--- src/rtl/sc_fir_pkg.sv ---
// rtl/sc_fir_pkg.sv - shared constants and types for the SC FIR sequencer
package sc_fir_pkg;

  localparam int N      = 12;
  localparam int LENGTH = 19;
  localparam int IDX_W  = 5;
  localparam int EPOCH  = 1 << N;

  typedef enum logic [1:0] {IDLE, RUN, DRAIN, DONE} state_t;

  // x^8+x^6+x^5+x^4+1 on a left-shifting register feeds back bits 7,5,4,3
  localparam logic [7:0] LFSR_SEED = 8'h01;
  localparam logic [7:0] LFSR_TAPS = 8'hB8;

endpackage

--- src/rtl/sc_tap_selector.sv ---
// rtl/sc_tap_selector.sv - tap index generator for the SC FIR sequencer
// Round-robin by default; an 8-bit LFSR picks taps when SC_RAND_SEL_EN is defined.
module sc_tap_selector
  import sc_fir_pkg::*;
(
  input  logic             clock,
  input  logic             reset,
  input  logic             clear,
  input  logic             advance,
  output logic [IDX_W-1:0] tap_sel
);

`ifdef SC_RAND_SEL_EN
  logic [7:0] lfsr_q, lfsr_d;

  // The LFSR free-runs across epochs; clear intentionally has no effect here
  always_comb begin
    lfsr_d = lfsr_q;
    if (advance) begin
      lfsr_d = {lfsr_q[6:0], ^(lfsr_q & LFSR_TAPS)};
    end
  end

  always_ff @(posedge clock) begin
    if (reset) begin
      lfsr_q <= LFSR_SEED;
    end else begin
      lfsr_q <= lfsr_d;
    end
  end

  assign tap_sel = IDX_W'(lfsr_q % 8'(LENGTH));
`else
  logic [IDX_W-1:0] cnt_q, cnt_d;

  always_comb begin
    cnt_d = cnt_q;
    if (clear) begin
      cnt_d = '0;
    end else if (advance) begin
      cnt_d = (cnt_q == IDX_W'(LENGTH - 1)) ? '0 : cnt_q + 1'b1;
    end
  end

  always_ff @(posedge clock) begin
    if (reset) begin
      cnt_q <= '0;
    end else begin
      cnt_q <= cnt_d;
    end
  end

  assign tap_sel = cnt_q;
`endif

endmodule

--- src/rtl/sc_fir_sequencer.sv ---
// rtl/sc_fir_sequencer.sv - runs one stochastic FIR epoch per accepted sample
// Tap order comes from sc_tap_selector (LFSR order when SC_RAND_SEL_EN is defined).
module sc_fir_sequencer
  import sc_fir_pkg::*;
(
  input  logic             clock,
  input  logic             reset,
  input  logic             in_valid,
  input  logic [N:0]       in_data,
  output logic             in_ready,
  output logic             sc_run,
  output logic [IDX_W-1:0] tap_sel,
  output logic [N:0]       tap_data,
  input  logic             sc_bit,
  output logic             out_valid,
  output logic [N:0]       out_data,
  input  logic             out_ready,
  output logic             busy
);

  localparam logic [N:0] ACC_MAX = (N + 1)'(EPOCH);

  state_t       state_q, state_d;
  logic [N-1:0] epoch_q, epoch_d;
  logic [N:0]   acc_q;
  logic         run_q;
  logic         accept;
  logic [N:0]   dly_q [LENGTH];

  always_comb begin
    state_d   = state_q;
    epoch_d   = epoch_q;
    accept    = 1'b0;
    in_ready  = 1'b0;
    sc_run    = 1'b0;
    out_valid = 1'b0;
    unique case (state_q)
      IDLE: begin
        in_ready = 1'b1;
        if (in_valid) begin
          accept  = 1'b1;
          epoch_d = '0;
          state_d = RUN;
        end
      end
      RUN: begin
        sc_run  = 1'b1;
        epoch_d = epoch_q + 1'b1;
        if (&epoch_q) state_d = DRAIN;
      end
      DRAIN: state_d = DONE;
      DONE: begin
        out_valid = 1'b1;
        if (out_ready) state_d = IDLE;
      end
      default: state_d = IDLE;
    endcase
  end

  // run_q lines up with sc_bit, which returns one cycle after its sc_run cycle
  always_ff @(posedge clock) begin
    if (reset) begin
      state_q <= IDLE;
      epoch_q <= '0;
      acc_q   <= '0;
      run_q   <= 1'b0;
      for (int k = 0; k < LENGTH; k++) dly_q[k] <= '0;
    end else begin
      state_q <= state_d;
      epoch_q <= epoch_d;
      run_q   <= sc_run;
      if (accept) begin
        acc_q    <= '0;
        dly_q[0] <= in_data;
        for (int k = 1; k < LENGTH; k++) dly_q[k] <= dly_q[k-1];
      end else if (run_q && sc_bit && acc_q != ACC_MAX) begin
        acc_q <= acc_q + 1'b1;
      end
    end
  end

  sc_tap_selector u_tap_sel (
    .clock   (clock),
    .reset   (reset),
    .clear   (accept),
    .advance (sc_run),
    .tap_sel (tap_sel)
  );

  assign tap_data = dly_q[tap_sel];
  assign out_data = acc_q;
  assign busy     = (state_q != IDLE);

endmodule

--- config.mk ---
export PLATFORM = asap7
export DESIGN_NAME = sc_fir_sequencer
export DESIGN_NICKNAME = d
export VERILOG_FILES = /design/src/rtl/sc_fir_pkg.sv /design/src/rtl/sc_tap_selector.sv /design/src/rtl/sc_fir_sequencer.sv
export SDC_FILE = /design/constraint.sdc
export NUM_CORES = 1
export LEC_CHECK = 0
export BUFFER_PORTS_ARGS = -buffer_cell BUFx2_ASAP7_75t_R
export CAP_MARGIN = 20
export CORE_MARGIN = 2
export CORE_UTILIZATION = 47
export CORNER = TC
export CTS_BUF_LIST = BUFx16f_ASAP7_75t_R
export CTS_CLUSTER_DIAMETER = 5
export DETAILED_ROUTE_END_ITERATION = 8
export GPL_TIMING_DRIVEN = 0
export PLACE_DENSITY_LB_ADDON = 0.08
export SKIP_LAST_GASP = 1
export SLEW_MARGIN = 30
export SYNTH_ARGS = -nofsm -noshare
export SYNTH_HDL_FRONTEND = slang
export SYNTH_SLANG_ARGS = --single-unit
--- constraint.sdc ---
# times in ps, capacitances in fF
create_clock -name clock -period 240 [get_ports clock]
set_input_delay 12 -clock clock [delete_from_list [all_inputs] [get_ports clock]]
set_output_delay 12 -clock clock [all_outputs]
set_load 1 [all_outputs]
--- asap7_excerpts/config.mk ---
# Excerpt of asap7/config.mk
# A value set with ?= is a default, which the design's own settings replace.
export DONT_USE_CELLS          = *x1p*_ASAP7* *xp*_ASAP7*
export DONT_USE_CELLS          += SDF* ICG*
export PLACE_DENSITY ?= 0.60
export MIN_ROUTING_LAYER       ?= M2
export MIN_CLK_ROUTING_LAYER   ?= M4
export MAX_ROUTING_LAYER       ?= M7
--- asap7_excerpts/tech.lef ---
# Excerpt of asap7/lef/asap7_tech_1x_201209.lef
LAYER M1
  TYPE ROUTING ;
  DIRECTION VERTICAL ;
  PITCH 0.036 ;
  WIDTH 0.018 ;
END M1
LAYER M2
  TYPE ROUTING ;
  DIRECTION HORIZONTAL ;
  WIDTH 0.018 ;
  PITCH 0.045 0.036 ;
END M2
LAYER M3
  TYPE ROUTING ;
  DIRECTION VERTICAL ;
  PITCH 0.036 ;
  WIDTH 0.018 ;
END M3
LAYER M4
  TYPE ROUTING ;
  DIRECTION HORIZONTAL ;
  PITCH 0.048 ;
  WIDTH 0.024 ;
END M4
LAYER M5
  TYPE ROUTING ;
  DIRECTION VERTICAL ;
  PITCH 0.048 ;
  WIDTH 0.024 ;
END M5
LAYER M6
  TYPE ROUTING ;
  DIRECTION HORIZONTAL ;
  PITCH 0.064 ;
  WIDTH 0.032 ;
END M6
LAYER M7
  TYPE ROUTING ;
  DIRECTION VERTICAL ;
  PITCH 0.064 ;
  WIDTH 0.032 ;
  TYPE ROUTING ;
  DIRECTION VERTICAL ;
END M7
# Excerpt of asap7/lef/asap7sc7p5t_28_R_1x_220121a.lef
SITE asap7sc7p5t
  CLASS CORE ;
  SIZE 0.054 BY 0.270 ;
END asap7sc7p5t
--- asap7_excerpts/setRC.tcl ---
# Excerpt of asap7/setRC.tcl
# kohm/um and fF/um, for estimates until the routed wires are extracted.
set_layer_rc -layer M2 -resistance 4.62311E-02 -capacitance 1.84542E-01
set_layer_rc -layer M3 -resistance 3.63251E-02 -capacitance 1.53955E-01
set_layer_rc -layer M4 -resistance 2.03083E-02 -capacitance 1.89434E-01
set_layer_rc -layer M5 -resistance 1.93005E-02 -capacitance 1.71593E-01
set_layer_rc -layer M6 -resistance 1.18619E-02 -capacitance 1.76146E-01
set_layer_rc -layer M7 -resistance 1.25311E-02 -capacitance 1.47030E-01
set_wire_rc -signal -resistance 3.23151E-02 -capacitance 1.73323E-01
set_wire_rc -clock -resistance 5.13971E-02 -capacitance 1.44549E-01
--- asap7_excerpts/cells.lib ---
/* An excerpt, not the whole library; the values are those that the flow read. It holds, for a
   selection of cell families, the type with the most total area after synthesis (run 1). It also
   covers part of the worst setup path after layout (run 1). Some of that path's arcs have their
   delay table, with only the index points near the path's slews and loads. Where several tables fit
   an arc's edges, the slowest sets its delay; tables that set no delay on this path are left out.
   Units and nominal conditions, the same in each file, are given once. Everything else is left out.
   */
/* asap7/lib/NLDM/asap7sc7p5t_AO_RVT_TT_nldm_211120.lib.gz */
library (asap7sc7p5t_AO_RVT_TT_nldm_211120) {
  delay_model : table_lookup;
  capacitive_load_unit (1,ff);
  leakage_power_unit : "1pW";
  time_unit : "1ps";
  voltage_unit : "1V";
  input_threshold_pct_fall : 50;
  input_threshold_pct_rise : 50;
  nom_temperature : 25;
  nom_voltage : 0.7;
  output_threshold_pct_fall : 50;
  output_threshold_pct_rise : 50;
  slew_lower_threshold_pct_fall : 10;
  slew_lower_threshold_pct_rise : 10;
  slew_upper_threshold_pct_fall : 90;
  slew_upper_threshold_pct_rise : 90;
  operating_conditions (PVT_0P7V_25C) {
    process : 1;
    temperature : 25;
    voltage : 0.7;
  }
  cell (AO22x1_ASAP7_75t_R) {
    area : 0.13122;
    leakage_power () {
      value : 109.675;
    }
    pin (Y) {
      direction : output;
      function : "(A1 * A2) + (B1 * B2)";
      max_capacitance : 46.08;
    }
    pin (A1) {
      direction : input;
      capacitance : 0.373286;
    }
    pin (A2) {
      direction : input;
      capacitance : 0.408576;
    }
    pin (B1) {
      direction : input;
      capacitance : 0.396932;
    }
    pin (B2) {
      direction : input;
      capacitance : 0.423442;
    }
  }
}
/* asap7/lib/NLDM/asap7sc7p5t_INVBUF_RVT_TT_nldm_220122.lib.gz */
library (asap7sc7p5t_INVBUF_RVT_TT_nldm_211120) {
  lu_table_template (delay_template_7x7_x1) {
    variable_1 : input_net_transition;
    variable_2 : total_output_net_capacitance;
  }
  cell (BUFx2_ASAP7_75t_R) {
    area : 0.0729;
    pin (Y) {
      direction : output;
      function : "A";
      max_capacitance : 92.16;
      timing () {
        related_pin : "A";
        timing_sense : positive_unate;
        timing_type : combinational;
        cell_fall (delay_template_7x7_x1) {
          index_1 ("10, 20");
          index_2 ("1.44, 2.88, 5.76");
          values ( \
            "20.1543, 23.2247, 28.4881", \
            "23.8343, 26.8191, 32.0155" \
          );
        }
      }
    }
    pin (A) {
      direction : input;
      capacitance : 0.534279;
    }
  }
  cell (BUFx3_ASAP7_75t_R) {
    area : 0.08748;
    pin (Y) {
      direction : output;
      function : "A";
      max_capacitance : 92.16;
      timing () {
        related_pin : "A";
        timing_sense : positive_unate;
        timing_type : combinational;
        cell_fall (delay_template_7x7_x1) {
          index_1 ("20, 40, 80");
          index_2 ("5.76, 11.52");
          values ( \
            "27.9728, 34.4761", \
            "34.4179, 41.1153", \
            "43.3931, 50.3196" \
          );
        }
      }
    }
    pin (A) {
      direction : input;
      capacitance : 0.62959;
    }
  }
  cell (BUFx6f_ASAP7_75t_R) {
    area : 0.1458;
    pin (Y) {
      direction : output;
      function : "A";
      max_capacitance : 184.32;
      timing () {
        related_pin : "A";
        timing_sense : positive_unate;
        timing_type : combinational;
        cell_fall (delay_template_7x7_x1) {
          index_1 ("40, 80");
          index_2 ("5.76, 11.52, 23.04");
          values ( \
            "29.6023, 33.501, 40.2615", \
            "38.1133, 42.1747, 49.1103" \
          );
        }
      }
    }
    pin (A) {
      direction : input;
      capacitance : 1.20287;
    }
  }
}
/* asap7/lib/NLDM/asap7sc7p5t_OA_RVT_TT_nldm_211120.lib.gz */
library (asap7sc7p5t_OA_RVT_TT_nldm_211120) {
  lu_table_template (delay_template_7x7_x1) {
    variable_1 : input_net_transition;
    variable_2 : total_output_net_capacitance;
  }
  cell (OA211x2_ASAP7_75t_R) {
    area : 0.11664;
    pin (Y) {
      direction : output;
      function : "(A1 * B * C) + (A2 * B * C)";
      max_capacitance : 92.16;
      timing () {
        related_pin : "C";
        timing_sense : positive_unate;
        timing_type : combinational;
        when : "(A1 * A2 * B)";
        cell_fall (delay_template_7x7_x1) {
          index_1 ("20, 40");
          index_2 ("1.44, 2.88, 5.76");
          values ( \
            "42.104, 46.1781, 52.5883", \
            "49.774, 53.8421, 60.2916" \
          );
        }
      }
    }
    pin (A1) {
      direction : input;
      capacitance : 0.488092;
    }
    pin (A2) {
      direction : input;
      capacitance : 0.516908;
    }
    pin (B) {
      direction : input;
      capacitance : 0.393812;
    }
    pin (C) {
      direction : input;
      capacitance : 0.404454;
    }
  }
  cell (OA21x2_ASAP7_75t_R) {
    area : 0.10206;
    pin (Y) {
      direction : output;
      function : "(A1 * B) + (A2 * B)";
      max_capacitance : 92.16;
      timing () {
        related_pin : "A2";
        timing_sense : positive_unate;
        timing_type : combinational;
        cell_fall (delay_template_7x7_x1) {
          index_1 ("5, 10, 20, 40");
          index_2 ("1.44, 2.88");
          values ( \
            "23.7496, 27.2029", \
            "25.1128, 28.5773", \
            "28.2634, 31.7266", \
            "34.282, 37.7652" \
          );
        }
      }
    }
    pin (A1) {
      direction : input;
      capacitance : 0.554684;
    }
    pin (A2) {
      direction : input;
      capacitance : 0.584891;
    }
    pin (B) {
      direction : input;
      capacitance : 0.572654;
    }
  }
  cell (OAI22x1_ASAP7_75t_R) {
    area : 0.1458;
    leakage_power () {
      value : 175.944;
    }
    pin (Y) {
      direction : output;
      function : "(!A1 * !A2) + (!B1 * !B2)";
      max_capacitance : 46.08;
    }
    pin (A1) {
      direction : input;
      capacitance : 1.07027;
    }
    pin (A2) {
      direction : input;
      capacitance : 1.2082;
    }
    pin (B1) {
      direction : input;
      capacitance : 0.978748;
    }
    pin (B2) {
      direction : input;
      capacitance : 1.12179;
    }
  }
}
/* asap7/lib/NLDM/asap7sc7p5t_SEQ_RVT_TT_nldm_220123.lib */
library (asap7sc7p5t_SEQ_RVT_TT_nldm_220123) {
  lu_table_template (delay_template_7x7) {
    variable_1 : input_net_transition;
    variable_2 : total_output_net_capacitance;
  }
  cell (DFFHQNx1_ASAP7_75t_R) {
    area : 0.2916;
    leakage_power () {
      value : 229.737;
    }
    pin (QN) {
      direction : output;
      function : "IQN";
      max_capacitance : 46.08;
      timing () {
        related_pin : "CLK";
        timing_sense : non_unate;
        timing_type : rising_edge;
        cell_fall (delay_template_7x7) {
          index_1 ("5, 10, 20");
          index_2 ("2.88, 5.76");
          values ( \
            "58.9449, 71.3712", \
            "60.6831, 73.1098", \
            "63.9543, 76.3841" \
          );
        }
      }
    }
    pin (CLK) {
      direction : input;
      capacitance : 0.474736;
    }
    pin (D) {
      direction : input;
      capacitance : 0.558822;
    }
    ff (IQN,IQNN) {
      clocked_on : "CLK";
      next_state : "!D";
    }
  }
}
/* asap7/lib/NLDM/asap7sc7p5t_SIMPLE_RVT_TT_nldm_211120.lib.gz */
library (asap7sc7p5t_SIMPLE_RVT_TT_nldm_211120) {
  lu_table_template (delay_template_7x7_x1) {
    variable_1 : input_net_transition;
    variable_2 : total_output_net_capacitance;
  }
  cell (AND2x2_ASAP7_75t_R) {
    area : 0.08748;
    leakage_power () {
      value : 149.786;
    }
    pin (Y) {
      direction : output;
      function : "(A * B)";
      max_capacitance : 92.16;
    }
    pin (A) {
      direction : input;
      capacitance : 0.483326;
    }
    pin (B) {
      direction : input;
      capacitance : 0.526322;
    }
  }
  cell (NAND2x1_ASAP7_75t_R) {
    area : 0.08748;
    leakage_power () {
      value : 91.2355;
    }
    pin (Y) {
      direction : output;
      function : "(!A) + (!B)";
      max_capacitance : 46.08;
    }
    pin (A) {
      direction : input;
      capacitance : 0.990183;
    }
    pin (B) {
      direction : input;
      capacitance : 0.990331;
    }
  }
  cell (OR3x1_ASAP7_75t_R) {
    area : 0.08748;
    pin (Y) {
      direction : output;
      function : "(A) + (B) + (C)";
      max_capacitance : 46.08;
      timing () {
        related_pin : "A";
        timing_sense : positive_unate;
        timing_type : combinational;
        cell_fall (delay_template_7x7_x1) {
          index_1 ("10, 20");
          index_2 ("0.72, 1.44");
          values ( \
            "26.7856, 30.3813", \
            "29.6559, 33.2429" \
          );
        }
      }
    }
    pin (A) {
      direction : input;
      capacitance : 0.591509;
    }
    pin (B) {
      direction : input;
      capacitance : 0.553062;
    }
    pin (C) {
      direction : input;
      capacitance : 0.553348;
    }
  }
}
# Use of the excerpt's cells after synthesis (run 1)
[synth_cells_by_type] cell="DFFHQNx1" count=285 total_area_um2=83.106
[synth_cells_by_type] cell="OAI22x1" count=196 total_area_um2=28.577
[synth_cells_by_type] cell="OA211x2" count=67 total_area_um2=7.815
[synth_cells_by_type] cell="NAND2x1" count=82 total_area_um2=7.173
[synth_cells_by_type] cell="AO22x1" count=52 total_area_um2=6.823
[synth_cells_by_type] cell="AND2x2" count=75 total_area_um2=6.561
[synth_cells_by_type] cell="OA21x2" count=51 total_area_um2=5.205
[synth_cells_by_type] cell="BUFx2" count=57 total_area_um2=4.155
[synth_cells_by_type] cell="BUFx3" count=31 total_area_um2=2.712
[synth_cells_by_type] cell="OR3x1" count=29 total_area_um2=2.537
[synth_cells_by_type] cell="BUFx6f" count=13 total_area_um2=1.895
[synth_cells_by_type] cell="other types (20)" count=316 total_area_um2=25.602
[synth_cells_by_type] cell="all cells" count=1254 total_area_um2=182.163

# Cell delays on the worst setup path of the routed design (run 1)
# Extracted parasitics: loads include the wires, and delays are computed at the effective capacitance, not at the whole load.
[layout_path_start] path_type="register to output" launch_clock_arrival_ps=75.5
[layout_arcs] cell="DFFHQNx1" arc="CLK to QN" edge_in_out="rise to fall" wire_delay_in_ps=0.0 in_slew_ps=12.3 load_fF=4.97 arc_delay_ps=70.1 t_out_ps=145.6
[layout_arcs] cell="BUFx6f" arc="A to Y" edge_in_out="fall to fall" wire_delay_in_ps=0.7 in_slew_ps=51.0 load_fF=10.09 arc_delay_ps=33.2 t_out_ps=179.5
[layout_arcs] cell="BUFx3" arc="A to Y" edge_in_out="fall to fall" wire_delay_in_ps=0.5 in_slew_ps=20.4 load_fF=7.32 arc_delay_ps=29.3 t_out_ps=209.4
[layout_arcs] cell="OA211x2" arc="C to Y" edge_in_out="fall to fall" wire_delay_in_ps=1.5 in_slew_ps=22.6 load_fF=0.66 arc_delay_ps=40.9 t_out_ps=251.8
[layout_arcs] cell="OA21x2" arc="A2 to Y" edge_in_out="fall to fall" wire_delay_in_ps=0.1 in_slew_ps=12.8 load_fF=1.77 arc_delay_ps=26.6 t_out_ps=278.5
[layout_arcs] cell="OA21x2" arc="A2 to Y" edge_in_out="fall to fall" wire_delay_in_ps=0.4 in_slew_ps=12.7 load_fF=2.87 arc_delay_ps=29.0 t_out_ps=307.8
[layout_arcs] cell="OR3x1" arc="A to Y" edge_in_out="fall to fall" wire_delay_in_ps=1.2 in_slew_ps=17.1 load_fF=0.95 arc_delay_ps=29.9 t_out_ps=338.9
[layout_arcs] cell="BUFx2" arc="A to Y" edge_in_out="fall to fall" wire_delay_in_ps=0.1 in_slew_ps=13.5 load_fF=1.41 arc_delay_ps=21.3 t_out_ps=360.4
[layout_capture] arrival_ps=360.5 required_ps=228.0 slack_ps=-132.5

==> results.py, run 1 <==
metrics = {
    "status": {
        "status": "complete, but fails checks",
        "violations": "negative setup slack",
    },
    "drt": {
        "drt_first_pass_iters": 4,
        "wl_per_cell_um": 2.668,
        "drc": 0,
        "viasPerCell": 7.724,
        "drt_iter0_drc": 347,
        "ant_nets": 0,
        "vias": 12860,
        "wirelength_um": 4442,
    },
    "sta": {
        "slew_headroom": 0.7699,
        "setup_viol": 180,
        "fin_worst_skew_ps": 7.313,
        "finalCritPeriodShare": 1.552,
        "drv_slew": 0,
        "tightest_slew_ps": 73.63,
        "fmax_mhz": 2684,
        "worst_slack_ps": -132.5,
        "hold_slack_ps": 8.346,
        "rsz0062_at_grt": "yes",
        "hold_violations": 0,
        "fin_crit_ps": 372.5,
    },
    "cts": {
        "cts_tree": "done",
        "cts_buffers": 41,
        "clock_latency_ps": 75,
        "path_clk_slew_ps": 12,
        "htreeDepth": 2,
        "cts_buffer_depth": 3,
        "cts-root-buf": "BUFx16f",
        "cts_sinks": 285,
    },
    "setup_path": {
        "crit_path_start_kind": "flop",
        "worstPathRequired_ps": 228,
        "end_kind": "output pin",
        "path_max_fanout": 10,
        "r2r_slack_ps": -17,
        "worstRegToRegCells": 8,
        "r2r_end": "dly_q[12][3]",
        "rr_startpoint": "state_q[1]",
        "crit_type": "flop to output pin",
        "cp-endpoint": "tap_data[9]",
        "critPathArrivalTime_ps": 361,
    },
    "layout": {
        "layout_common_cells": "DFFHQNx1 (285), OAI22x1 (196), BUFx2 (128)",
        "layout_commonest_cell": "DFFHQNx1",
        "fin_area_sq_um": 234.5,
        "post-route-util": 0.6155,
        "drive_gt1_frac": 0.3932,
        "stdcell_count": 1665,
        "antenna_cells": 0,
        "nets": 1507,
        "syn_to_final_growth_pct": 28.75,
    },
    "yosys": {
        "synthDistinctLibCells": 31,
        "synth_ff_type": "DFFHQNx1",
        "synth-seq-cells": 285,
        "syn-num-nets": 1272,
        "synthTopCellsByArea": "DFFHQNx1 (46%), OAI22x1 (16%), OA211x2 (4.3%)",
        "ys_seq_area_frac": 0.4562,
        "yosysWarnings": 14,
        "synth_area_sq_um": 182.2,
        "synthCells": 1254,
        "post-synth-top-area-cell": "DFFHQNx1",
        "async_flop_share": 0,
        "synth.avg_cell_area_sq_um": 0.1453,
        "yosysTopAreaCellShare": 0.4562,
    },
    "pwr": {
        "seqPwrFrac": 0.356,
        "totalPowerFinal_w": 0.004069,
        "switchingPower_w": 0.0009950,
        "combPwrFrac": 0.111,
        "swShare": 0.2445,
        "ir_drop_mv": 8.859,
        "pwr-share-clk": 0.533,
        "p_per_area_nw_per_um2": 17350,
        "p_int_w": 0.003074,
        "leakage_nw": 249.8,
    },
    "floorplanning": {
        "die_area_sq_um": 561.1,
        "core_sq_um": 381.1,
        "rows": 72,
        "die_w_um": 23.69,
        "num_io_pins": 53,
        "floorplan.die.height_um": 23.69,
        "initial_core_util": 0.4780,
    },
    "grt": {
        "grt_pass1_wl_um": 6420,
        "overflow": 0,
        "grt_pass1_vias": 11440,
        "grt_use_total": 0.08891,
        "grt_max_degree": 16,
    },
    "hold_path": {
        "hp-class": "input pin to flop",
    },
    "place": {
        "post-place-cells": 1450,
        "placed_cell_area_sq_um": 192.6,
        "routabilityCongestion": 0.5825,
        "dpl.hpwl_um": 2992,
        "port_buffers": 52,
    },
    "job": {
        "cap_violations": 0,
    },
}
worst min-delay path by stage:
stage / start / endpoint / slack (ps) / cells after the start
final: reset / epoch_q[3] / 8 / 4
after global routing: in_data[5] / dly_q[0][5] / 5 / 5
after CTS: reset / epoch_q[3] / 2 / 4
after detailed placement: in_data[9] / dly_q[0][9] / 36 / 2
after global placement: in_data[1] / dly_q[0][1] / 36 / 2
after floorplan: in_data[0] / dly_q[0][0] / 19 / 1
flip-flops by register name, summed over array words and instances (netlist names), named ones only:
register / cells
dly_q: 247
epoch_q: 12
out_data: 13
run_q: 1
state_q: 2
u_tap_sel.tap_sel: 5
repair_timing:
| item | CTS | global route |
|---|---|---|
| cloned | 7 | 33 |
| hold buffers | 48 | 0 |
| pin swaps | 8 | 51 |
| resized for setup | 84 | 153 |
| setup buffers | 27 | 28 |
| endpoints found under the setup margin | 281 | 227 |
| endpoints found under the hold margin | 32 | 0 |
kinds of logic after synthesis:
family / Yosys count / share of synthesized area
flip-flops: 285 / 0.4562
AO/OA/AOI/OAI: 479 / 0.3330
XOR/XNOR: 4 / 0.003522
AND/OR/NAND/NOR: 256 / 0.1260
buffers and inverters: 230 / 0.08124
power groups by stage:
stage,clock network [W],registers (W),logic (W)
after floorplan,0,0.00148,0.000251
after global placement,0,0.00148,0.000309
after detailed placement,0,0.00148,0.000309
after CTS,0.00218,0.00145,0.000359
after global routing,0.00224,0.00145,0.000465
final,0.00217,0.00145,0.000451
cell usage after synthesis, types with 6 or more instances:
| cell | instances |
|---|---|
| BUFx2 | 57 |
| AND2x2 | 75 |
| AO22x1 | 52 |
| NOR2x1 | 25 |
| OR5x1 | 6 |
| BUFx3 | 31 |
| BUFx6f | 13 |
| OA211x2 | 67 |
| AO222x2 | 13 |
| OAI22x1 | 196 |
| AOI21x1 | 20 |
| OR4x1 | 10 |
| NAND2x1 | 82 |
| INVx1 | 122 |
| OR3x1 | 29 |
| AND3x1 | 17 |
| OA21x2 | 51 |
| AO21x1 | 61 |
| OAI21x1 | 16 |
| DFFHQNx1 | 285 |
layout make-up:
class	count	area, sq um
buffer	103	16.37
clock buffer	47	15.08
clock inverter	28	3.149
fill	1857	146.5
inverter	124	5.526
multi-input combinational	740	84.84
sequential	285	83.11
tap	144	4.199
timing repair buffer	194	22.26
stage by stage:
step	TNS, ps	worst slack [ps]
final	-2715	-132.5
after global routing	-3856	-139.4
after CTS	-1771	-128.4
after detailed placement	-4903	-59.48
after global placement	-4725	-60.05
after floorplan	-64.88	-22.62
per-layer routing:
layer,global-route usage,share of wire,up-vias,wire length [um]
M4,0.02204,0.071,105,314
M1,-,-,4968,-
M5,0.01809,0.023,0,104
M3,0.1828,0.50,578,2216
M2,0.2073,0.41,7209,1806
M6,0,0,0,0
M7,0,0,-,0
critical path: stages, from the launching register on:
cell and delay, ps:
DFFHQNx1 70, BUFx6f 33, BUFx3 29, OA211x2 41, OA21x2 27, OA21x2 29, OR3x1 30, BUFx2 21
(Power assumes the default switching activity.)
==> inputs of run 2 (changes only) <==
--- a/config.mk
+++ b/config.mk
@@ -8,7 +8,7 @@
 export BUFFER_PORTS_ARGS = -buffer_cell BUFx2_ASAP7_75t_R
 export CAP_MARGIN = 20
 export CORE_MARGIN = 2
-export CORE_UTILIZATION = 47
+export CORE_UTILIZATION = 45
 export CORNER = TC
 export CTS_BUF_LIST = BUFx16f_ASAP7_75t_R
 export CTS_CLUSTER_DIAMETER = 5
==> results.py, run 2 (synthesized netlist as in run 1, its figures left out) <==
metrics = {
    "sta": {
        "slew_headroom": 0.7625,
        "fmax_mhz": 2726,
        "worst_slack_ps": -126.8,
        "rsz0062_at_grt": "yes",
        "tightest_slew_ps": 75.99,
        "hold_violations": 0,
        "setup_viol": 54,
        "fin_worst_skew_ps": 7.112,
        "drv_slew": 0,
        "tns_ps": -1759,
        "finalCritPeriodShare": 1.528,
        "fin_crit_ps": 366.8,
    },
    "layout": {
        "nets": 1473,
        "layout_commonest_cell": "DFFHQNx1",
        "antenna_cells": 0,
        "layout_common_cells": "DFFHQNx1 (285), OAI22x1 (196), BUFx2 (127)",
        "drive_gt1_frac": 0.3777,
        "post-route-util": 0.5791,
        "largest_reg_flops": 247,
        "syn_to_final_growth_pct": 25.52,
        "top_register": "dly_q",
    },
    "drt": {
        "drt_first_pass_iters": 4,
        "drc": 0,
        "vias": 12840,
        "drt_iter0_drc": 309,
        "ant_nets": 0,
        "wirelength_um": 4344,
        "wl_per_cell_um": 2.659,
        "viasPerCell": 7.856,
    },
    "cts": {
        "cts-root-buf": "BUFx16f",
        "cts_tree": "done",
        "clock_latency_ps": 77,
        "path_clk_slew_ps": 11,
        "cts_buffers": 41,
        "cts_sinks": 285,
        "htreeDepth": 2,
        "cts_buffer_depth": 3,
    },
    "setup_path": {
        "end_kind": "output pin",
        "critPathArrivalTime_ps": 355,
        "crit_path_start_kind": "flop",
        "worstRegToRegCells": 5,
        "path_max_fanout": 5,
        "crit_type": "flop to output pin",
        "rr_startpoint": "epoch_q[0]",
        "worstPathRequired_ps": 228,
    },
    "grt": {
        "use_m3": 0.1761,
        "grt_pass1_wl_um": 6453,
        "grt_pass1_vias": 11420,
        "grt_max_degree": 17,
        "overflow": 0,
        "globalRoutem2Util": 0.2007,
        "busiest_layer": "M2",
        "use_m4": 0.02063,
        "grt_use_total": 0.08657,
    },
    "hold_path": {
        "hp-class": "input pin to flop",
        "min_delay_path_depth": 5,
        "min_from": "in_data[3]",
    },
    "floorplanning": {
        "die_w_um": 24.12,
        "num_io_pins": 53,
        "die_area_sq_um": 581.7,
        "rows": 73,
        "core_sq_um": 394.9,
        "floorplan.die.height_um": 24.12,
        "initial_core_util": 0.4613,
    },
    "status": {
        "violations": "negative setup slack",
        "status": "complete, but fails checks",
    },
    "place": {
        "dpl.hpwl_um": 3004,
        "pre_cts_ws_ps": -58.98,
        "port_buffers": 52,
        "routabilityCongestion": 0.5768,
    },
    "pwr": {
        "p_per_area_nw_per_um2": 17460,
        "leakage_nw": 238.4,
        "ir_drop_mv": 9.330,
    },
    "job": {
        "cap_violations": 0,
    },
}
## run 2: critical path, stage by stage, from the launching register on
cell	delay, ps
DFFHQNx1	61
BUFx3	28
BUFx6f	21
BUFx6f	19
AND2x2	20
AO21x1	25
AO222x2	45
NOR2x1	18
OR3x1	20
BUFx2	19
## run 2: cell type report
cell class / count / area, sq um
Fill cell: 1952 / 166.2
Multi-Input combinational cell: 739 / 84.56
Sequential cell: 285 / 83.11
Timing Repair Buffer: 162 / 17.09
Buffer: 102 / 15.38
Clock buffer: 45 / 14.43
Inverter: 124 / 5.540
Clock inverter: 31 / 4.287
Tap cell: 146 / 4.257
## run 2: metrics by stage
stage / instance area (sq um) / hold slack [ps] / instances / power (W)
2_1_floorplan: 184.7 / 19.09 / 1254 / 0.001733
3_3_place_gp: 192.7 / 35.74 / 1452 / 0.001793
3_5_place_dp: 192.7 / 36.02 / 1452 / 0.001793
4_1_cts: 225.6 / 1.063 / 1627 / 0.003980
5_1_grt: 228.7 / 3.426 / 1634 / 0.004076
6_report: 228.7 / 6.622 / 1634 / 0.003993
## run 2: routing by layer
metal | routed length, um | share of wire | up-vias
M6 | 0 | 0 | 0
M7 | 0 | 0 | -
M5 | 142 | 0.033 | 0
M2 | 1773 | 0.41 | 7185
M1 | - | - | 4900
M4 | 306 | 0.070 | 139
M3 | 2122 | 0.49 | 612
## run 2: power breakdown
part	switching (W)	leakage, nW	internal (W)
logic	0.000202	149	0.000207
clock network	0.000786	26.5	0.00135
registers	0.0000113	62.4	0.00144
total	0.000999	238	0.00299
## run 2: path summary, 6_finish.rpt
path                  endpoint  slack [ps]
setup / recovery   tap_data[6]        -127
hold / removal     dly_q[0][3]           7
setup reg to reg    state_q[0]         -12
hold reg to reg   dly_q[8][12]          48
## run 2: repair_timing
item	4_1_cts	5_1_grt
cloned	20	7
resized for setup	127	80
pin swaps	31	29
hold buffers	48	0
hold endpoints to repair	30	0
setup buffers	33	7
setup endpoints to repair	281	260
==> inputs of run 3 (changes only) <==
--- a/config.mk
+++ b/config.mk
@@ -19,4 +19,6 @@
 export SLEW_MARGIN = 30
 export SYNTH_ARGS = -nofsm -noshare
 export SYNTH_HDL_FRONTEND = slang
+export SYNTH_HIERARCHICAL = 1
+export SYNTH_MINIMUM_KEEP_SIZE = 0
 export SYNTH_SLANG_ARGS = --single-unit
==> results.py, run 3 <==
metrics = {
    "pwr": {
        "totalPowerFinal_w": 0.003981,
        "p_per_area_nw_per_um2": 16980,
        "ir_drop_mv": 9.163,
        "leakage_nw": 251.6,
    },
    "cts": {
        "cts_buffers": 40,
        "cts_sinks": 280,
        "clock_latency_ps": 77,
        "cts_buffer_depth": 3,
        "htreeDepth": 2,
        "path_clk_slew_ps": 11,
        "cts-root-buf": "BUFx16f",
        "cts_tree": "done",
    },
    "setup_path": {
        "cp_num_cells": 9,
        "end_kind": "output pin",
        "worstPathRequired_ps": 228,
        "path_cells": "INVx4, BUFx12f, BUFx12f, NAND2x1, OA211x2, OA21x2, OA21x2, OR3x1, BUFx2",
        "startpoint": "u_tap_sel/tap_sel[1]",
        "crit_type": "flop to output pin",
        "cp_slowest_cell": "DFFHQNx1",
        "critPathArrivalTime_ps": 378,
        "worstRegToRegCells": 7,
        "r2r_end": "out_data[11]",
        "rr_startpoint": "out_data[0]",
        "crit_path_start_kind": "flop",
        "cp-endpoint": "tap_data[7]",
        "crit_family": "buffers and inverters",
        "path_max_fanout": 8,
        "r2r_slack_ps": -57,
        "cp_num_buf_inv": 4,
        "crit_path_max_incr_delay_ps": 62,
    },
    "hold_path": {
        "hp-class": "input pin to flop",
    },
    "place": {
        "dpl.hpwl_um": 3037,
        "placed_cell_area_sq_um": 191.4,
        "port_buffers": 52,
        "routabilityCongestion": 0.5692,
    },
    "grt": {
        "grt_pass1_vias": 11470,
        "grt_pass1_wl_um": 6825,
        "overflow": 0,
        "busiest_layer": "M2",
        "globalRoutem2Util": 0.2239,
        "grt_use_total": 0.09656,
        "use_m4": 0.02705,
        "grt_max_degree": 14,
        "use_m3": 0.1971,
    },
    "status": {
        "violations": "negative setup slack",
        "status": "complete, but fails checks",
    },
    "yosys": {
        "synth_common_cells": "DFFHQNx1 (280), OAI22x1 (221), BUFx2 (98)",
        "synthDistinctLibCells": 36,
        "synth-seq-cells": 280,
        "synthCells": 1193,
        "synthTopCellsByArea": "DFFHQNx1 (46%), OAI22x1 (18%), BUFx2 (4.0%)",
        "synth_area_sq_um": 177.3,
        "async_flop_share": 0,
        "synth.avg_cell_area_sq_um": 0.1486,
        "post-synth-top-area-cell": "DFFHQNx1",
        "syn-num-nets": 1211,
        "yosysTopAreaCellShare": 0.4606,
        "synth_ff_type": "DFFHQNx1",
        "ys_seq_area_frac": 0.4606,
        "yosysWarnings": 46,
        "yosysMostFrequentCell": "DFFHQNx1",
    },
    "sta": {
        "fin_worst_skew_ps": 7.854,
        "fin_crit_ps": 390.4,
        "hold_violations": 0,
        "slew_headroom": 0.6988,
        "finalCritPeriodShare": 1.627,
        "tns_ps": -2887,
        "fmax_mhz": 2562,
        "tightest_slew_ps": 96.39,
        "worst_slack_ps": -150.4,
        "setup_viol": 120,
        "drv_slew": 0,
        "rsz0062_at_grt": "yes",
    },
    "layout": {
        "layout_common_cells": "DFFHQNx1 (280), OAI22x1 (221), BUFx2 (114)",
        "largest_reg_flops": 247,
        "nets": 1450,
        "antenna_cells": 0,
        "fin_area_sq_um": 234.5,
        "top_register": "dly_q",
        "layout_commonest_cell": "DFFHQNx1",
        "seqCellArea_sq_um": 81.65,
        "drive_gt1_frac": 0.3940,
        "syn_to_final_growth_pct": 32.28,
        "multi_input_area_sq_um": 84.43,
        "nFillCells": 1826,
    },
    "drt": {
        "wl_m3_um": 2324,
        "drt_first_pass_iters": 4,
        "ant_nets": 0,
        "viasPerCell": 8.016,
        "wirelength_um": 4690,
        "drc": 0,
        "wl_per_cell_um": 2.920,
        "m2_length_um": 1866,
        "m4_length_um": 387,
        "drt_iter0_drc": 254,
        "vias": 12870,
    },
    "floorplanning": {
        "die_area_sq_um": 568.7,
        "num_io_pins": 53,
        "core_sq_um": 384.2,
        "initial_core_util": 0.4614,
        "rows": 72,
        "die_w_um": 23.85,
        "floorplan.die.height_um": 23.85,
    },
    "job": {
        "cap_violations": 0,
    },
}
==> run 3: cell count changes in the layout (fill, tap and decap cells not counted), sizes merged, moves of 19 or more <==
cell,previous run,this run
NAND2,82,63
INV,148,110
OAI22,196,221
AO21,61,81
OA21,51,28
BUF,309,348
==> run 3: layout make-up <==
| type | instances | area share |
|---|---|---|
| flip-flops and latches | 280 | 0.3482 |
| multi-input cells | 719 | 0.3601 |
| well taps | 144 | 0.01791 |
| repair buffers | 204 | 0.1067 |
| plain buffers | 98 | 0.07176 |
| inverters | 89 | 0.01791 |
| clock buffers | 46 | 0.06293 |
| clock inverters | 26 | 0.01449 |
==> run 3: how the worst min path moves through the flow <==
stage	from	to	slack (ps)	cells past startpoint
after global placement	in_data[7]	dly_q[0][7]	36	2
after floorplan	in_data[0]	dly_q[0][0]	19	1
after detailed placement	in_data[7]	dly_q[0][7]	36	2
after global routing	in_data[5]	dly_q[0][5]	4	5
final	in_data[10]	dly_q[0][10]	8	5
after CTS	out_ready	state_q[0]	2	6
==> run 3: cell families after synthesis <==
kind of cell / count (synthesis) / share of synthesized area
compound gates: 471 / 0.3434
xor+xnor: 5 / 0.004688
buf+inv: 195 / 0.06753
flops: 280 / 0.4606
simple gates: 242 / 0.1238
==> run 3: metal layers <==
metal,vias to the layer above,share of wire
M7,-,0
M6,0,0
M5,2,0.024
M4,95,0.083
M3,641,0.50
M2,7298,0.40
M1,4838,-
==> run 3: report_power, final <==
part | internal, W | total [W] | leakage (nW) | switching [W]
clock network | 0.00136 | 0.00211 | 26.3 | 0.000751
logic | 0.000240 | 0.000451 | 164 | 0.000212
registers | 0.00141 | 0.00142 | 61.3 | 0.00000622
total | 0.00301 | 0.00398 | 252 | 0.000969
==> run 3: tightest hold or removal path, stage by stage <==
cell and delay [ps]:
BUFx2 15, BUFx2 17, BUFx2 17, BUFx2 17, AO22x1 18
==> run 3: repair_timing <==
item | CTS | global route
setup buffers | 38 | 25
gates cloned | 39 | 9
gates resized for setup | 217 | 75
hold buffers | 48 | 0
endpoints found under the hold margin | 28 | 0
pin swaps | 39 | 15
endpoints found under the setup margin | 282 | 281
==> run 3: metrics by stage <==
| stage | utilization | cells | hold slack [ps] | setup slack [ps] |
|---|---|---|---|---|
| finish | 0.6103 | 1606 | 7.544 | -150.4 |
| global route | 0.6103 | 1606 | 4.011 | -158.3 |
| CTS | 0.5994 | 1584 | 1.840 | -147.0 |
| detailed placement | 0.4982 | 1389 | 35.96 | -106.7 |
| global placement | 0.4982 | 1389 | 35.54 | -106.3 |
| floorplan | - | 1193 | 19.09 | -64.25 |
